**config.mk**
```make
export PLATFORM = asap7
export DESIGN_NAME = ps2_key_decoder
export DESIGN_NICKNAME = d
export VERILOG_FILES = /design/src/rtl/ps2_key_decoder.sv
export SDC_FILE = /design/constraint.sdc
export NUM_CORES = 1
export LEC_CHECK = 0
export ABC_CLOCK_PERIOD_IN_PS = 625
export CAP_MARGIN = 10
export CELL_PAD_IN_SITES_DETAIL_PLACEMENT = 1
export CELL_PAD_IN_SITES_GLOBAL_PLACEMENT = 2
export CORE_MARGIN = 1.5
export CORE_UTILIZATION = 43
export CORNER = TC
export CTS_CLUSTER_SIZE = 40
export DETAILED_ROUTE_END_ITERATION = 7
export DONT_BUFFER_PORTS = 1
export MAX_ROUTING_LAYER = M5
export PLACE_DENSITY = 0.92
export SLEW_MARGIN = 20
export SYNTH_ARGS = -nofsm -noshare
export SYNTH_HDL_FRONTEND = slang
export SYNTH_SLANG_ARGS = --single-unit
```
**constraint.sdc**
```tcl
# times in ps, capacitances in fF
create_clock -name clk -period 625 [get_ports clk]
set_clock_uncertainty 15 [all_clocks]
set_input_delay 0 -clock clk [delete_from_list [all_inputs] [get_ports clk]]
set_output_delay 0 -clock clk [all_outputs]
set_load 0.5 [all_outputs]
```
**src/rtl/ps2_key_decoder.sv**
```systemverilog
// PS/2 set-2 scan-code decoder: pops bytes from the ps2_keyboard FIFO, folds
// E0/F0 prefixes into one event per key, and tracks held key, shift and press count.
module ps2_key_decoder #(
    parameter int CNT_W         = 8,
    parameter bit REPEAT_FILTER = 1'b1,
    parameter bit SHIFT_EN      = 1'b1
) (
    input  logic             clk,
    input  logic             rst,
    input  logic [7:0]       ps2_data,
    input  logic             ps2_ready,
    input  logic             ps2_overflow,
    output logic             ps2_nextdata_n,
    input  logic             cnt_clr,
    output logic             key_valid,
    output logic [7:0]       key_code,
    output logic             key_ext,
    output logic             key_break,
    output logic             key_repeat,
    output logic [7:0]       key_ascii,
    output logic             held,
    output logic [8:0]       held_code,
    output logic [CNT_W-1:0] press_cnt,
    output logic             ovf_sticky
);

    typedef enum logic [1:0] {
        IDLE   = 2'd0,
        POP    = 2'd1,
        DECODE = 2'd2
    } state_t;

    state_t     state;
    state_t     next_state;
    logic [7:0] byte_q;
    logic       ext_pend;
    logic       brk_pend;
    logic       shift_l;
    logic       shift_r;

    logic       decoding;
    logic       is_ext_prefix;
    logic       is_brk_prefix;
    logic       is_dropped;
    logic       ev_fire;
    logic [8:0] ev_id;
    logic       ev_repeat;
    logic       ev_new_make;
    logic       upper;
    logic [7:0] ev_ascii;

    // Lower-case ASCII for set-2 letter codes, 0x00 when the code is not a letter.
    function automatic logic [7:0] letter_ascii(input logic [7:0] code);
        logic [7:0] a;
        a = 8'h00;
        case (code)
            8'h1C: a = 8'h61;
            8'h32: a = 8'h62;
            8'h21: a = 8'h63;
            8'h23: a = 8'h64;
            8'h24: a = 8'h65;
            8'h2B: a = 8'h66;
            8'h34: a = 8'h67;
            8'h33: a = 8'h68;
            8'h43: a = 8'h69;
            8'h3B: a = 8'h6A;
            8'h42: a = 8'h6B;
            8'h4B: a = 8'h6C;
            8'h3A: a = 8'h6D;
            8'h31: a = 8'h6E;
            8'h44: a = 8'h6F;
            8'h4D: a = 8'h70;
            8'h15: a = 8'h71;
            8'h2D: a = 8'h72;
            8'h1B: a = 8'h73;
            8'h2C: a = 8'h74;
            8'h3C: a = 8'h75;
            8'h2A: a = 8'h76;
            8'h1D: a = 8'h77;
            8'h22: a = 8'h78;
            8'h35: a = 8'h79;
            8'h1A: a = 8'h7A;
            default: a = 8'h00;
        endcase
        return a;
    endfunction

    // Digits, space, enter and backspace; shift never alters these.
    function automatic logic [7:0] other_ascii(input logic [7:0] code);
        logic [7:0] a;
        a = 8'h00;
        case (code)
            8'h45: a = 8'h30;
            8'h16: a = 8'h31;
            8'h1E: a = 8'h32;
            8'h26: a = 8'h33;
            8'h25: a = 8'h34;
            8'h2E: a = 8'h35;
            8'h36: a = 8'h36;
            8'h3D: a = 8'h37;
            8'h3E: a = 8'h38;
            8'h46: a = 8'h39;
            8'h29: a = 8'h20;
            8'h5A: a = 8'h0D;
            8'h66: a = 8'h08;
            default: a = 8'h00;
        endcase
        return a;
    endfunction

    // State register.
    always_ff @(posedge clk) begin
        if (rst) begin
            state <= IDLE;
        end else begin
            state <= next_state;
        end
    end

    // Each byte walks IDLE -> POP -> DECODE; IDLE always lasts at least one cycle.
    always_comb begin
        next_state = state;
        case (state)
            IDLE:    if (ps2_ready) next_state = POP;
            POP:     next_state = DECODE;
            DECODE:  next_state = IDLE;
            default: next_state = IDLE;
        endcase
    end

    // The pop strobe is registered off next_state so it is low exactly during POP.
    always_ff @(posedge clk) begin
        if (rst) begin
            ps2_nextdata_n <= 1'b1;
            byte_q         <= 8'h00;
        end else begin
            ps2_nextdata_n <= (next_state != POP);
            if (state == POP) begin
                byte_q <= ps2_data;
            end
        end
    end

    always_comb begin
        decoding      = (state == DECODE);
        is_ext_prefix = (byte_q == 8'hE0);
        is_brk_prefix = (byte_q == 8'hF0);
        is_dropped    = (byte_q == 8'h00) || (byte_q == 8'hFF) || (byte_q == 8'hFA) ||
                        (byte_q == 8'hAA) || (byte_q == 8'hEE);
        ev_fire       = decoding && !is_ext_prefix && !is_brk_prefix && !is_dropped;
        ev_id         = {ext_pend, byte_q};
        ev_repeat     = REPEAT_FILTER && !brk_pend && held && (held_code == ev_id);
        ev_new_make   = ev_fire && !brk_pend && !ev_repeat;
        upper         = SHIFT_EN && (shift_l || shift_r);
        ev_ascii      = 8'h00;
        if (!ext_pend) begin
            if (letter_ascii(byte_q) != 8'h00) begin
                ev_ascii = upper ? (letter_ascii(byte_q) - 8'h20) : letter_ascii(byte_q);
            end else begin
                ev_ascii = other_ascii(byte_q);
            end
        end
    end

    // Prefix flags accumulate across bytes; any non-prefix byte consumes them.
    always_ff @(posedge clk) begin
        if (rst) begin
            ext_pend <= 1'b0;
            brk_pend <= 1'b0;
        end else if (decoding) begin
            if (is_ext_prefix) begin
                ext_pend <= 1'b1;
            end else if (is_brk_prefix) begin
                brk_pend <= 1'b1;
            end else begin
                ext_pend <= 1'b0;
                brk_pend <= 1'b0;
            end
        end
    end

    // Shift bits follow make/break of the non-extended L/R shift codes.
    always_ff @(posedge clk) begin
        if (rst) begin
            shift_l <= 1'b0;
            shift_r <= 1'b0;
        end else if (SHIFT_EN && ev_fire && !ext_pend) begin
            if (byte_q == 8'h12) shift_l <= !brk_pend;
            if (byte_q == 8'h59) shift_r <= !brk_pend;
        end
    end

    // Event fields are latched together and persist until the next event.
    always_ff @(posedge clk) begin
        if (rst) begin
            key_valid  <= 1'b0;
            key_code   <= 8'h00;
            key_ext    <= 1'b0;
            key_break  <= 1'b0;
            key_repeat <= 1'b0;
            key_ascii  <= 8'h00;
        end else begin
            key_valid <= ev_fire;
            if (ev_fire) begin
                key_code   <= byte_q;
                key_ext    <= ext_pend;
                key_break  <= brk_pend;
                key_repeat <= ev_repeat;
                key_ascii  <= ev_ascii;
            end
        end
    end

    // A break only releases the key that is actually held; held_code is kept.
    always_ff @(posedge clk) begin
        if (rst) begin
            held      <= 1'b0;
            held_code <= 9'h000;
        end else if (ev_fire) begin
            if (ev_new_make) begin
                held      <= 1'b1;
                held_code <= ev_id;
            end else if (brk_pend && (ev_id == held_code)) begin
                held <= 1'b0;
            end
        end
    end

    always_ff @(posedge clk) begin
        if (rst) begin
            press_cnt <= '0;
        end else if (cnt_clr) begin
            press_cnt <= '0;
        end else if (ev_new_make) begin
            press_cnt <= press_cnt + CNT_W'(1);
        end
    end

    // A fresh overflow takes priority over a simultaneous clear.
    always_ff @(posedge clk) begin
        if (rst) begin
            ovf_sticky <= 1'b0;
        end else if (ps2_overflow) begin
            ovf_sticky <= 1'b1;
        end else if (cnt_clr) begin
            ovf_sticky <= 1'b0;
        end
    end

endmodule

```
==> results.json, run 1 <==
{
  "m2Wirelength_um": 486,
  "layout_min_cycle_time_ps": 431.8,
  "synthTopCellsByArea": "DFFHQNx1 34%, OA211x2 6.0%, INVx1 5.5%",
  "drt-total-wl_um": 1138,
  "postPlaceCellArea_um2": 51.53,
  "clkSinkCount": 60,
  "cts_buffers": 9,
  "via_per_inst": 7.285,
  "crit_path_start_kind": "flop",
  "cp.arrival_ps": 466,
  "max_freq_mhz": 2316,
  "status": "completed",
  "hpwlAfterDp_um": 798.3,
  "clock_latency_ps": 61,
  "routed-wl-m3_um": 530,
  "netlist_instances": 429,
  "cts_setup_buffers": 0,
  "slew_headroom_pct": 37.62,
  "place_congestion": 0.5726,
  "grt_pass1_vias": 3732,
  "cts_root_buf": "BUFx4",
  "ant_nets": 0,
  "drtIter0Drc": 123,
  "core-area_um2": 118.4,
  "layout_common_cells": "66 x INVx1, 60 x DFFHQNx1, 35 x BUFx2",
  "synth_top_area_share_pct": 33.56,
  "hold_viol_final": 0,
  "rows": 40,
  "whs_path_depth": 3,
  "setup_viol": 0,
  "grt-ovfl-total": 0,
  "dr.pass1.iters": 3,
  "design_area_um2": 55.72,
  "cts_tree": "built",
  "ff2ff_path_depth": 6,
  "rsz0062_at_grt": "no",
  "antennaDiodeCount": 0,
  "worstPathRequired_ps": 659,
  "syn_area_per_cell_um2": 0.1215,
  "mostFrequentLayoutCell": "INVx1",
  "tightest_slew_ps": 199.6,
  "yosysTopAreaCell": "DFFHQNx1",
  "drc": 0,
  "setup_tns_ps": 0,
  "yosysWarnings": 1,
  "synth-seq-cells": 60,
  "io_pins": 53,
  "synth_cell_type_count": 38,
  "irDropWorstVdd_mv": 1.760,
  "drt-wirelength-per-cell_um": 2.159,
  "p_leak_nw": 53.21,
  "grt_start_max_net_pins": 33,
  "slew_violations": 0,
  "portBuffers": 0,
  "hold_path.class": "input port to flop",
  "yosysSeqAreaShare_pct": 33.56,
  "holdBufCountCts": 34,
  "syn_nets": 442,
  "synthToLayoutAreaGrowth_pct": 6.879,
  "path_class": "flop to flop",
  "pwr_density_cell_nw_per_um2": 4489,
  "end_kind": "flop",
  "cp_max_fo": 25,
  "chipHeight_um": 14.01,
  "htreeDepth": 3,
  "die_w_um": 14.01,
  "clock_path_buffers": 2,
  "nets": 457,
  "syn_area_um2": 52.14,
  "layout-drive-gt1-share_pct": 34.68,
  "grt_pass1_wl_um": 1824,
  "initial_core_util_pct": 44.04,
  "clk_pin_slew_ps": 19,
  "vias": 3839,
  "drv_cap": 0,
  "grt.total_usage_pct": 9.199,
  "dieArea_um2": 196.3,
  "cts_resized": 0,
  "fill_cells": 787,
  "dr_wl_m4_um": 95,
  "finalCritPeriodShare_pct": 69.08
}
-- layout make-up --
class / instances / area, µm² / share of cell area, %
Tap cell: 80 / 2.333 / 4.186
Timing Repair Buffer: 35 / 2.566 / 4.605
Clock buffer: 14 / 1.720 / 3.087
Multi-Input combinational cell: 266 / 28.31 / 50.81
Sequential cell: 60 / 17.50 / 31.40
Inverter: 72 / 3.295 / 5.913
-- layer usage --
layer / vias up / track usage (%) / part of all wire (%)
M2: 2080 / 16.86 / 43
M4: 32 / 2.638 / 8.3
M6: 0 / - / 0
M3: 204 / 13.48 / 47
M7: - / - / 0
M5: 0 / 1.468 / 2.2
M1: 1523 / - / -
-- state kept, by name (all words and copies together), names as in the netlist, 2 cells and up, named ones only --
register	count
press_cnt	8
byte_q	8
held_code	9
key_ascii	8
state	2
key_code	8
-- cells by family after synthesis --
logic type / after synthesis / share of synthesized area (%)
AND/OR/NAND/NOR: 141 / 26.26
AO/OA/AOI/OAI: 110 / 23.43
buffers and inverters: 103 / 12.14
flip-flops: 60 / 33.56
XOR/XNOR: 15 / 4.614
-- critical path, cell delays in order, from the launching register on --
cell and delay (ps):
DFFHQNx1 89, INVx1 36, OR4x1 43, OR5x1 58, NAND3x1 99, AND2x2 48, AO32x1 26
-- worst paths after layout --
| kind | slack [ps] | end | start |
|---|---|---|---|
| max | 193 | key_ascii[7]$_SDFFE_PP0P_ | byte_q[6]$_SDFFE_PP0P_ |
| min | 2 | byte_q[3]$_SDFFE_PP0P_ | rst |
| max reg2reg | 193 | key_ascii[7]$_SDFFE_PP0P_ | byte_q[6]$_SDFFE_PP0P_ |
| min reg2reg | 51 | key_ascii[6]$_SDFFE_PP0P_ | key_ascii[6]$_SDFFE_PP0P_ |
-- through the flow --
step / hold WS [ps] / utilization, % / std cells / worst slack [ps] / power, mW
6_report: 1.690 / 47.07 / 527 / 193.2 / 0.2502
5_1_grt: 3.115 / 47.07 / 527 / 177.9 / 0.2571
4_1_cts: 0.3690 / 47.07 / 527 / 197.1 / 0.2506
3_5_place_dp: -15.42 / 43.52 / 479 / 194.7 / 0.1617
3_3_place_gp: -15.39 / 43.52 / 479 / 202.1 / 0.1613
2_1_floorplan: -8.607 / - / 429 / 287.7 / 0.1615
-- synth_stat cells --
master    number
OR2x2          7
AOI211x1       4
INVx2          3
AOI21x1        1
AND5x1         7
XOR2x2         6
DFFHQNx1      60
OA211x2       27
BUFx12f        1
NAND2x1       23
BUFx3         14
BUFx2         10
NOR2x1         9
AND3x1        16
AND4x2         4
NAND2x2        2
OR3x1         17
AO22x1         9
OAI21x1        4
AO221x1        3
AND4x1        10
INVx4          1
INVx1         66
OR2x4          1
NOR3x1         1
AO21x1        27
OR5x1          2
AND2x2        22
AND3x2         1
NAND3x1        4
XNOR2x2        9
BUFx4f         2
AND2x4         2
OR4x1         13
AO32x1        16
OA21x2        19
BUFx6f         4
INVx3          2
-- power breakdown --
part,internal (mW),switching (mW)
Combinational,0.0183,0.0193
Clock,0.0502,0.0386
Sequential,0.118,0.00534
Total,0.187,0.0632
Note: power is estimated with default switching activity, not from simulation.
==> run 2: changes to the inputs <==
--- a/config.mk
+++ b/config.mk
@@ -5,18 +5,19 @@
 export SDC_FILE = /design/constraint.sdc
 export NUM_CORES = 1
 export LEC_CHECK = 0
-export ABC_CLOCK_PERIOD_IN_PS = 625
+export ABC_AREA = 1
+export ABC_CLOCK_PERIOD_IN_PS = 360
 export CAP_MARGIN = 10
 export CELL_PAD_IN_SITES_DETAIL_PLACEMENT = 1
 export CELL_PAD_IN_SITES_GLOBAL_PLACEMENT = 2
 export CORE_MARGIN = 1.5
-export CORE_UTILIZATION = 43
+export CORE_UTILIZATION = 38
 export CORNER = TC
 export CTS_CLUSTER_SIZE = 40
 export DETAILED_ROUTE_END_ITERATION = 7
 export DONT_BUFFER_PORTS = 1
 export MAX_ROUTING_LAYER = M5
-export PLACE_DENSITY = 0.92
+export PLACE_DENSITY = 0.85
 export SLEW_MARGIN = 20
 export SYNTH_ARGS = -nofsm -noshare
 export SYNTH_HDL_FRONTEND = slang
==> constraint.sdc (replaced) <==
# times in ps, capacitances in fF
create_clock -name clk -period 360 [get_ports clk]
set_clock_uncertainty 15 [all_clocks]
set_input_delay 0 -clock clk [delete_from_list [all_inputs] [get_ports clk]]
set_output_delay 0 -clock clk [all_outputs]
set_load 0.5 [all_outputs]
==> run 2 against run 1 <==
  * Routed wire length rose by 12%
  * Non-clock buffer count rose by 22
  * Final area up 19%
  * Total power rose by 75%
  * Highest routed layer unchanged
  * Setup slack got worse by 180 ps
  * Largest power group unchanged
  * Critical path type unchanged
  * Sequential power grew 69%
  * Die area up 23%
  * First-iteration DRC count is 9.8% lower
==> results.json, run 2 <==
{
  "tightest_slew_ps": 136.7,
  "initial_core_util_pct": 38.46,
  "io_pins": 53,
  "synth_top_area_share_pct": 29.24,
  "mostFrequentLayoutCell": "INVx1",
  "cp_max_fo": 37,
  "critical_path.slowest_cell": "DFFHQNx1",
  "slew_violations": 0,
  "design_area_um2": 66.11,
  "rsz0062_at_grt": "no",
  "drt-total-wl_um": 1269,
  "regMostFlops": "held_code",
  "final_util_pct": 42.49,
  "clk_pin_slew_ps": 19,
  "synth_top_flop_cell": "DFFHQNx1",
  "fill_cells": 989,
  "pwr-share-clk_pct": 31.4,
  "largest_register_ffs": 9,
  "dieArea_um2": 241.7,
  "clock_path_buffers": 2,
  "status": "completed",
  "postPlaceCellArea_um2": 61.51,
  "drt-wirelength-per-cell_um": 2.057,
  "grt_pass1_vias": 3984,
  "place_congestion": 0.6087,
  "combPwrFrac_pct": 20.6,
  "grt-ovfl-total": 0,
  "synthTopCellsByArea": "DFFHQNx1 29%, AOI21x1 7.8%, NAND3x1 7.8%",
  "syn_area_um2": 59.84,
  "yosysWarnings": 1,
  "cpPeakStageDelay_ps": 81,
  "cp.arrival_ps": 376,
  "ys_top_cells_by_count": "69 x INVx1, 60 x DFFHQNx1, 50 x NAND2x1, 40 x AOI21x1, 32 x NOR2x1",
  "clock_latency_ps": 62,
  "syn_area_per_cell_um2": 0.1262,
  "layout_common_cells": "69 x INVx1, 58 x DFFHQNx1, 50 x NAND2x1",
  "finalCritPeriodShare_pct": 96.63,
  "antennaDiodeCount": 0,
  "worstPathRequired_ps": 389,
  "clkSinkCount": 60,
  "syn_nets": 487,
  "switching_power_mw": 0.1300,
  "htreeDepth": 3,
  "dp.cells": 561,
  "drv_cap": 0,
  "slew_headroom_pct": 57.27,
  "crit_path_start_kind": "flop",
  "setup_tns_ps": 0,
  "die_w_um": 15.55,
  "end_kind": "flop",
  "path_cells": "INVx2, AND3x1, AOI21x1, OAI21x1, NOR3x2, BUFx6f, AO21x1, AOI21x1",
  "cts_buffers": 9,
  "grt.total_usage_pct": 8.532,
  "cts_tree": "built",
  "critPathBufInv": 2,
  "drc": 0,
  "hold_viol_final": 0,
  "nets": 535,
  "core-area_um2": 155.6,
  "chipHeight_um": 15.55,
  "irDropWorstVdd_mv": 1.544,
  "via_per_inst": 6.598,
  "synth-seq-cells": 60,
  "power_switching_share_pct": 29.69,
  "yosysSeqAreaShare_pct": 29.24,
  "rows": 46,
  "async_flop_share_pct": 0,
  "path_common_cell": "AOI21x1",
  "synth.most_common_cell": "INVx1",
  "layout_min_cycle_time_ps": 347.9,
  "max_freq_mhz": 2875,
  "layout-drive-gt1-share_pct": 29.33,
  "path_class": "flop to flop",
  "internal_power_mw": 0.3078,
  "finalNonFillerCells": 617,
  "drtIter0Drc": 111,
  "netlist_instances": 474,
  "synthToLayoutAreaGrowth_pct": 10.48,
  "ant_nets": 0,
  "hpwlAfterDp_um": 970.3,
  "setup_viol": 0,
  "hold_path.class": "input port to flop",
  "dr.pass1.iters": 2,
  "portBuffers": 0,
  "seqPwrFrac_pct": 47.9,
  "grt_pass1_wl_um": 2029,
  "grt_start_max_net_pins": 38,
  "pwr_density_cell_nw_per_um2": 6624,
  "vias": 4071,
  "critical_path.top_delay_family": "compound AO/OA/AOI/OAI gates",
  "p_leak_nw": 60.25,
  "cts_root_buf": "BUFx4",
  "synth_cell_type_count": 40,
  "yosysTopAreaCell": "DFFHQNx1",
  "cts_setup_buffers": 0
}
-- run 2: power groups by stage --
stage	clock, mW	combinational (mW)	sequential, mW
6_report	0.138	0.0904	0.210
5_1_grt	0.148	0.0952	0.210
4_1_cts	0.143	0.0906	0.210
3_5_place_dp	0	0.0799	0.218
3_3_place_gp	0	0.0791	0.217
2_1_floorplan	0	0.0775	0.215
-- run 2: repair_timing --
item	CTS	global route
hold buffers	42	0
setup endpoints to repair	0	4
resized for setup	0	2
endpoints found under the hold margin	59	0
-- run 2: per-layer routing --
| metal | routed length (µm) | GRT usage (%) |
|---|---|---|
| M6 | 0 | - |
| M7 | 0 | - |
| M2 | 543 | 14.97 |
| M5 | 37 | 2.001 |
| M4 | 71 | 1.787 |
| M3 | 617 | 13.06 |
-- run 2: worst register-to-register path: stages (launching register included) --
cell and delay, ps:
DFFHQNx1 81, INVx2 32, AND3x1 38, AOI21x1 19, OAI21x1 24, NOR3x2 29, BUFx6f 39, AO21x1 42
AOI21x1 13
-- run 2: final timing paths --
kind                               endpoint                   start  depth (start not counted)  slack, ps
hold / removal       byte_q[0]$_SDFFE_PP0P_             ps2_data[0]                          4          4
hold reg to reg        key_ext$_SDFFE_PP0P_    key_ext$_SDFFE_PP0P_                          1         47
setup / recovery  held_code[5]$_SDFFE_PP0P_  byte_q[5]$_SDFFE_PP0P_                          8         12
setup reg to reg  held_code[5]$_SDFFE_PP0P_  byte_q[5]$_SDFFE_PP0P_                          8         12
-- run 2: kinds of logic (layout without fill, tap and decap cells) --
kind of cell	Yosys count	after routing	share of synthesized area, %
compound gates	120	120	23.17
xor+xnor	17	17	4.557
buf+inv	102	153	10.72
simple gates	175	175	32.31
flops	60	60	29.24
-- run 2: through the flow --
stage / total power [mW] / setup slack, ps / hold WS [ps]
6_report: 0.4379 / 12.13 / 4.222
5_1_grt: 0.4532 / 1.013 / 2.075
4_1_cts: 0.4428 / 10.98 / 2.504
3_5_place_dp: 0.2975 / 13.06 / -12.54
3_3_place_gp: 0.2965 / 15.35 / -13.25
2_1_floorplan: 0.2929 / 39.30 / -8.610
-- run 2: layout make-up --
class	instances	area (µm²)	area share [%]
Multi-Input combinational cell	312	35.93	54.34
Clock inverter	1	0.07290	0.1103
Clock buffer	13	1.429	2.161
Sequential cell	60	17.53	26.51
Inverter	82	3.922	5.933
Tap cell	92	2.683	4.058
Timing Repair Buffer	57	4.549	6.881
==> run 3: changes to the inputs <==
--- a/config.mk
+++ b/config.mk
@@ -17,7 +17,7 @@
 export DETAILED_ROUTE_END_ITERATION = 7
 export DONT_BUFFER_PORTS = 1
 export MAX_ROUTING_LAYER = M5
-export PLACE_DENSITY = 0.85
+export PLACE_DENSITY_LB_ADDON = 0.2
 export SLEW_MARGIN = 20
 export SYNTH_ARGS = -nofsm -noshare
 export SYNTH_HDL_FRONTEND = slang
==> run 3 against run 2 <==
  * Die area unchanged
  * Cell count is 0.97% higher
  * Fmax fell by 0.85%
  * Via count fell by 2.3%
  * Combinational power rose by 1%
  * Routed wire length shrank 1.2%
  * Total power up 6.2%
  * Sequential share of layout area is 0.29 points lower
  * Flip-flop and latch count unchanged
==> results.json, run 3 (same netlist as run 2, synthesis figures left out) <==
{
  "hold_viol_final": 0,
  "hold_path.class": "input port to flop",
  "setup_viol": 0,
  "slew_violations": 0,
  "cp_max_fo": 28,
  "max_freq_mhz": 2850,
  "largest_register_ffs": 9,
  "slew_headroom_pct": 61.77,
  "dr_wl_m4_um": 71,
  "chipHeight_um": 15.55,
  "cts_root_buf": "BUFx4",
  "routed-wl-m3_um": 574,
  "m2Wirelength_um": 569,
  "dp_slack_ps": 20.63,
  "rrSetupSlack_ps": 9,
  "layout-drive-gt1-share_pct": 30.13,
  "ff2ff_path_depth": 9,
  "min_to": "byte_q[0]$_SDFFE_PP0P_",
  "use_m3_pct": 12.34,
  "drtIter0Drc": 88,
  "r2r-end": "held_code[1]$_SDFFE_PP0P_",
  "gr-usage-m2_pct": 15.27,
  "grt_pass1_vias": 3955,
  "drt-wirelength-per-cell_um": 2.013,
  "tightest_slew_ps": 122.3,
  "initial_core_util_pct": 38.46,
  "rows": 46,
  "via_per_inst": 6.382,
  "setup_slack_ps": 9.129,
  "vias": 3976,
  "regMostFlops": "held_code",
  "grt_start_max_net_pins": 29,
  "core-area_um2": 155.6,
  "path_class": "flop to flop",
  "critPathLaunch": "byte_q[3]$_SDFFE_PP0P_",
  "place_congestion": 0.5532,
  "cts_buffers": 9,
  "irDropWorstVdd_mv": 1.871,
  "grt_pass1_wl_um": 2028,
  "p_leak_nw": 61.40,
  "drt-total-wl_um": 1254,
  "busiest_layer": "M2",
  "nets": 539,
  "clk_pin_slew_ps": 19,
  "synthToLayoutAreaGrowth_pct": 11.70,
  "seqCellArea_um2": 17.53,
  "cp.arrival_ps": 387,
  "portBuffers": 0,
  "die_w_um": 15.55,
  "drv_cap": 0,
  "dr.pass1.iters": 4,
  "grt-ovfl-total": 0,
  "ant_nets": 0,
  "whs_path_depth": 4,
  "r2r_start": "byte_q[3]$_SDFFE_PP0P_",
  "finalCritPeriodShare_pct": 97.46,
  "rsz0062_at_grt": "yes",
  "hold_slack_ps": 4.246,
  "fill_cells": 1009,
  "layout_common_cells": "69 x INVx1, 58 x DFFHQNx1, 50 x NAND2x1",
  "clock_path_buffers": 2,
  "finalNonFillerCells": 623,
  "m4_usage_pct": 2.254,
  "clkSinkCount": 60,
  "pwr_density_cell_nw_per_um2": 6960,
  "end_kind": "flop",
  "dp.cells": 566,
  "dieArea_um2": 241.7,
  "grt.total_usage_pct": 8.509,
  "mostFrequentLayoutCell": "INVx1",
  "hpwlAfterDp_um": 988.6,
  "final_util_pct": 42.95,
  "antennaDiodeCount": 0,
  "power_mw": 0.4652,
  "layout_min_cycle_time_ps": 350.9,
  "crit_path_start_kind": "flop",
  "cts_setup_buffers": 0,
  "status": "completed",
  "io_pins": 53,
  "htreeDepth": 3,
  "clock_latency_ps": 62,
  "multi_input_area_um2": 35.93,
  "worstPathRequired_ps": 396,
  "drc": 0,
  "min_from": "ps2_data[0]",
  "cts_tree": "built"
}
run 3: metrics by stage:
| stage | cell area [µm²] | TNS [ps] |
|---|---|---|
| floorplan | 59.84 | 0 |
| global placement | 61.89 | 0 |
| finish | 66.83 | 0 |
| CTS | 66.81 | 0 |
| detailed placement | 61.89 | 0 |
| global route | 66.83 | -0.9009 |
run 3: final cells by class:
type	count	share of cell area [%]
clock buffer	14	2.661
sequential	60	26.22
multi-input combinational	312	53.75
inverter	82	5.868
timing repair buffer	61	7.264
tap	92	4.014
clock inverter	2	0.2182
run 3: worst max path at each step:
stage                     cells past startpoint  slack [ps]                        end
final                                         9           9  held_code[1]$_SDFFE_PP0P_
after global routing                          9        -0.9                       flop
after CTS                                     9          12  held_code[1]$_SDFFE_PP0P_
after detailed placement                     11          21                       flop
after global placement                       10          21                       flop
after floorplan                               9          39   key_code[6]$_SDFFE_PP0P_
run 3: per-layer routing:
metal	share of wire (%)	vias up
M7	0	-
M6	0	0
M5	3.0	0
M4	5.7	39
M3	46	112
M2	45	2183
M1	-	1642
run 3: repair_timing:
item	in CTS	in global routing
endpoints found under the hold margin	59	0
hold buffers	41	0
setup endpoints to repair	0	4
resized for setup	0	2
run 3: power by group:
group / total (mW) / internal [mW] / switching, mW / leakage, nW
clock network: 0.165 / 0.0923 / 0.0725 / 2.42
registers: 0.209 / 0.203 / 0.00557 / 13.3
logic: 0.0913 / 0.0345 / 0.0568 / 45.7
total: 0.465 / 0.330 / 0.135 / 61.4
run 3: worst max-delay path, stage by stage, from the launching register on:
cell and delay, ps:
DFFHQNx1 78, AND2x4 30, AND3x4 28, INVx2 11, OAI21x1 37, NOR3x2 30
BUFx6f 37, AO21x1 33, AOI21x1 12, BUFx2 23
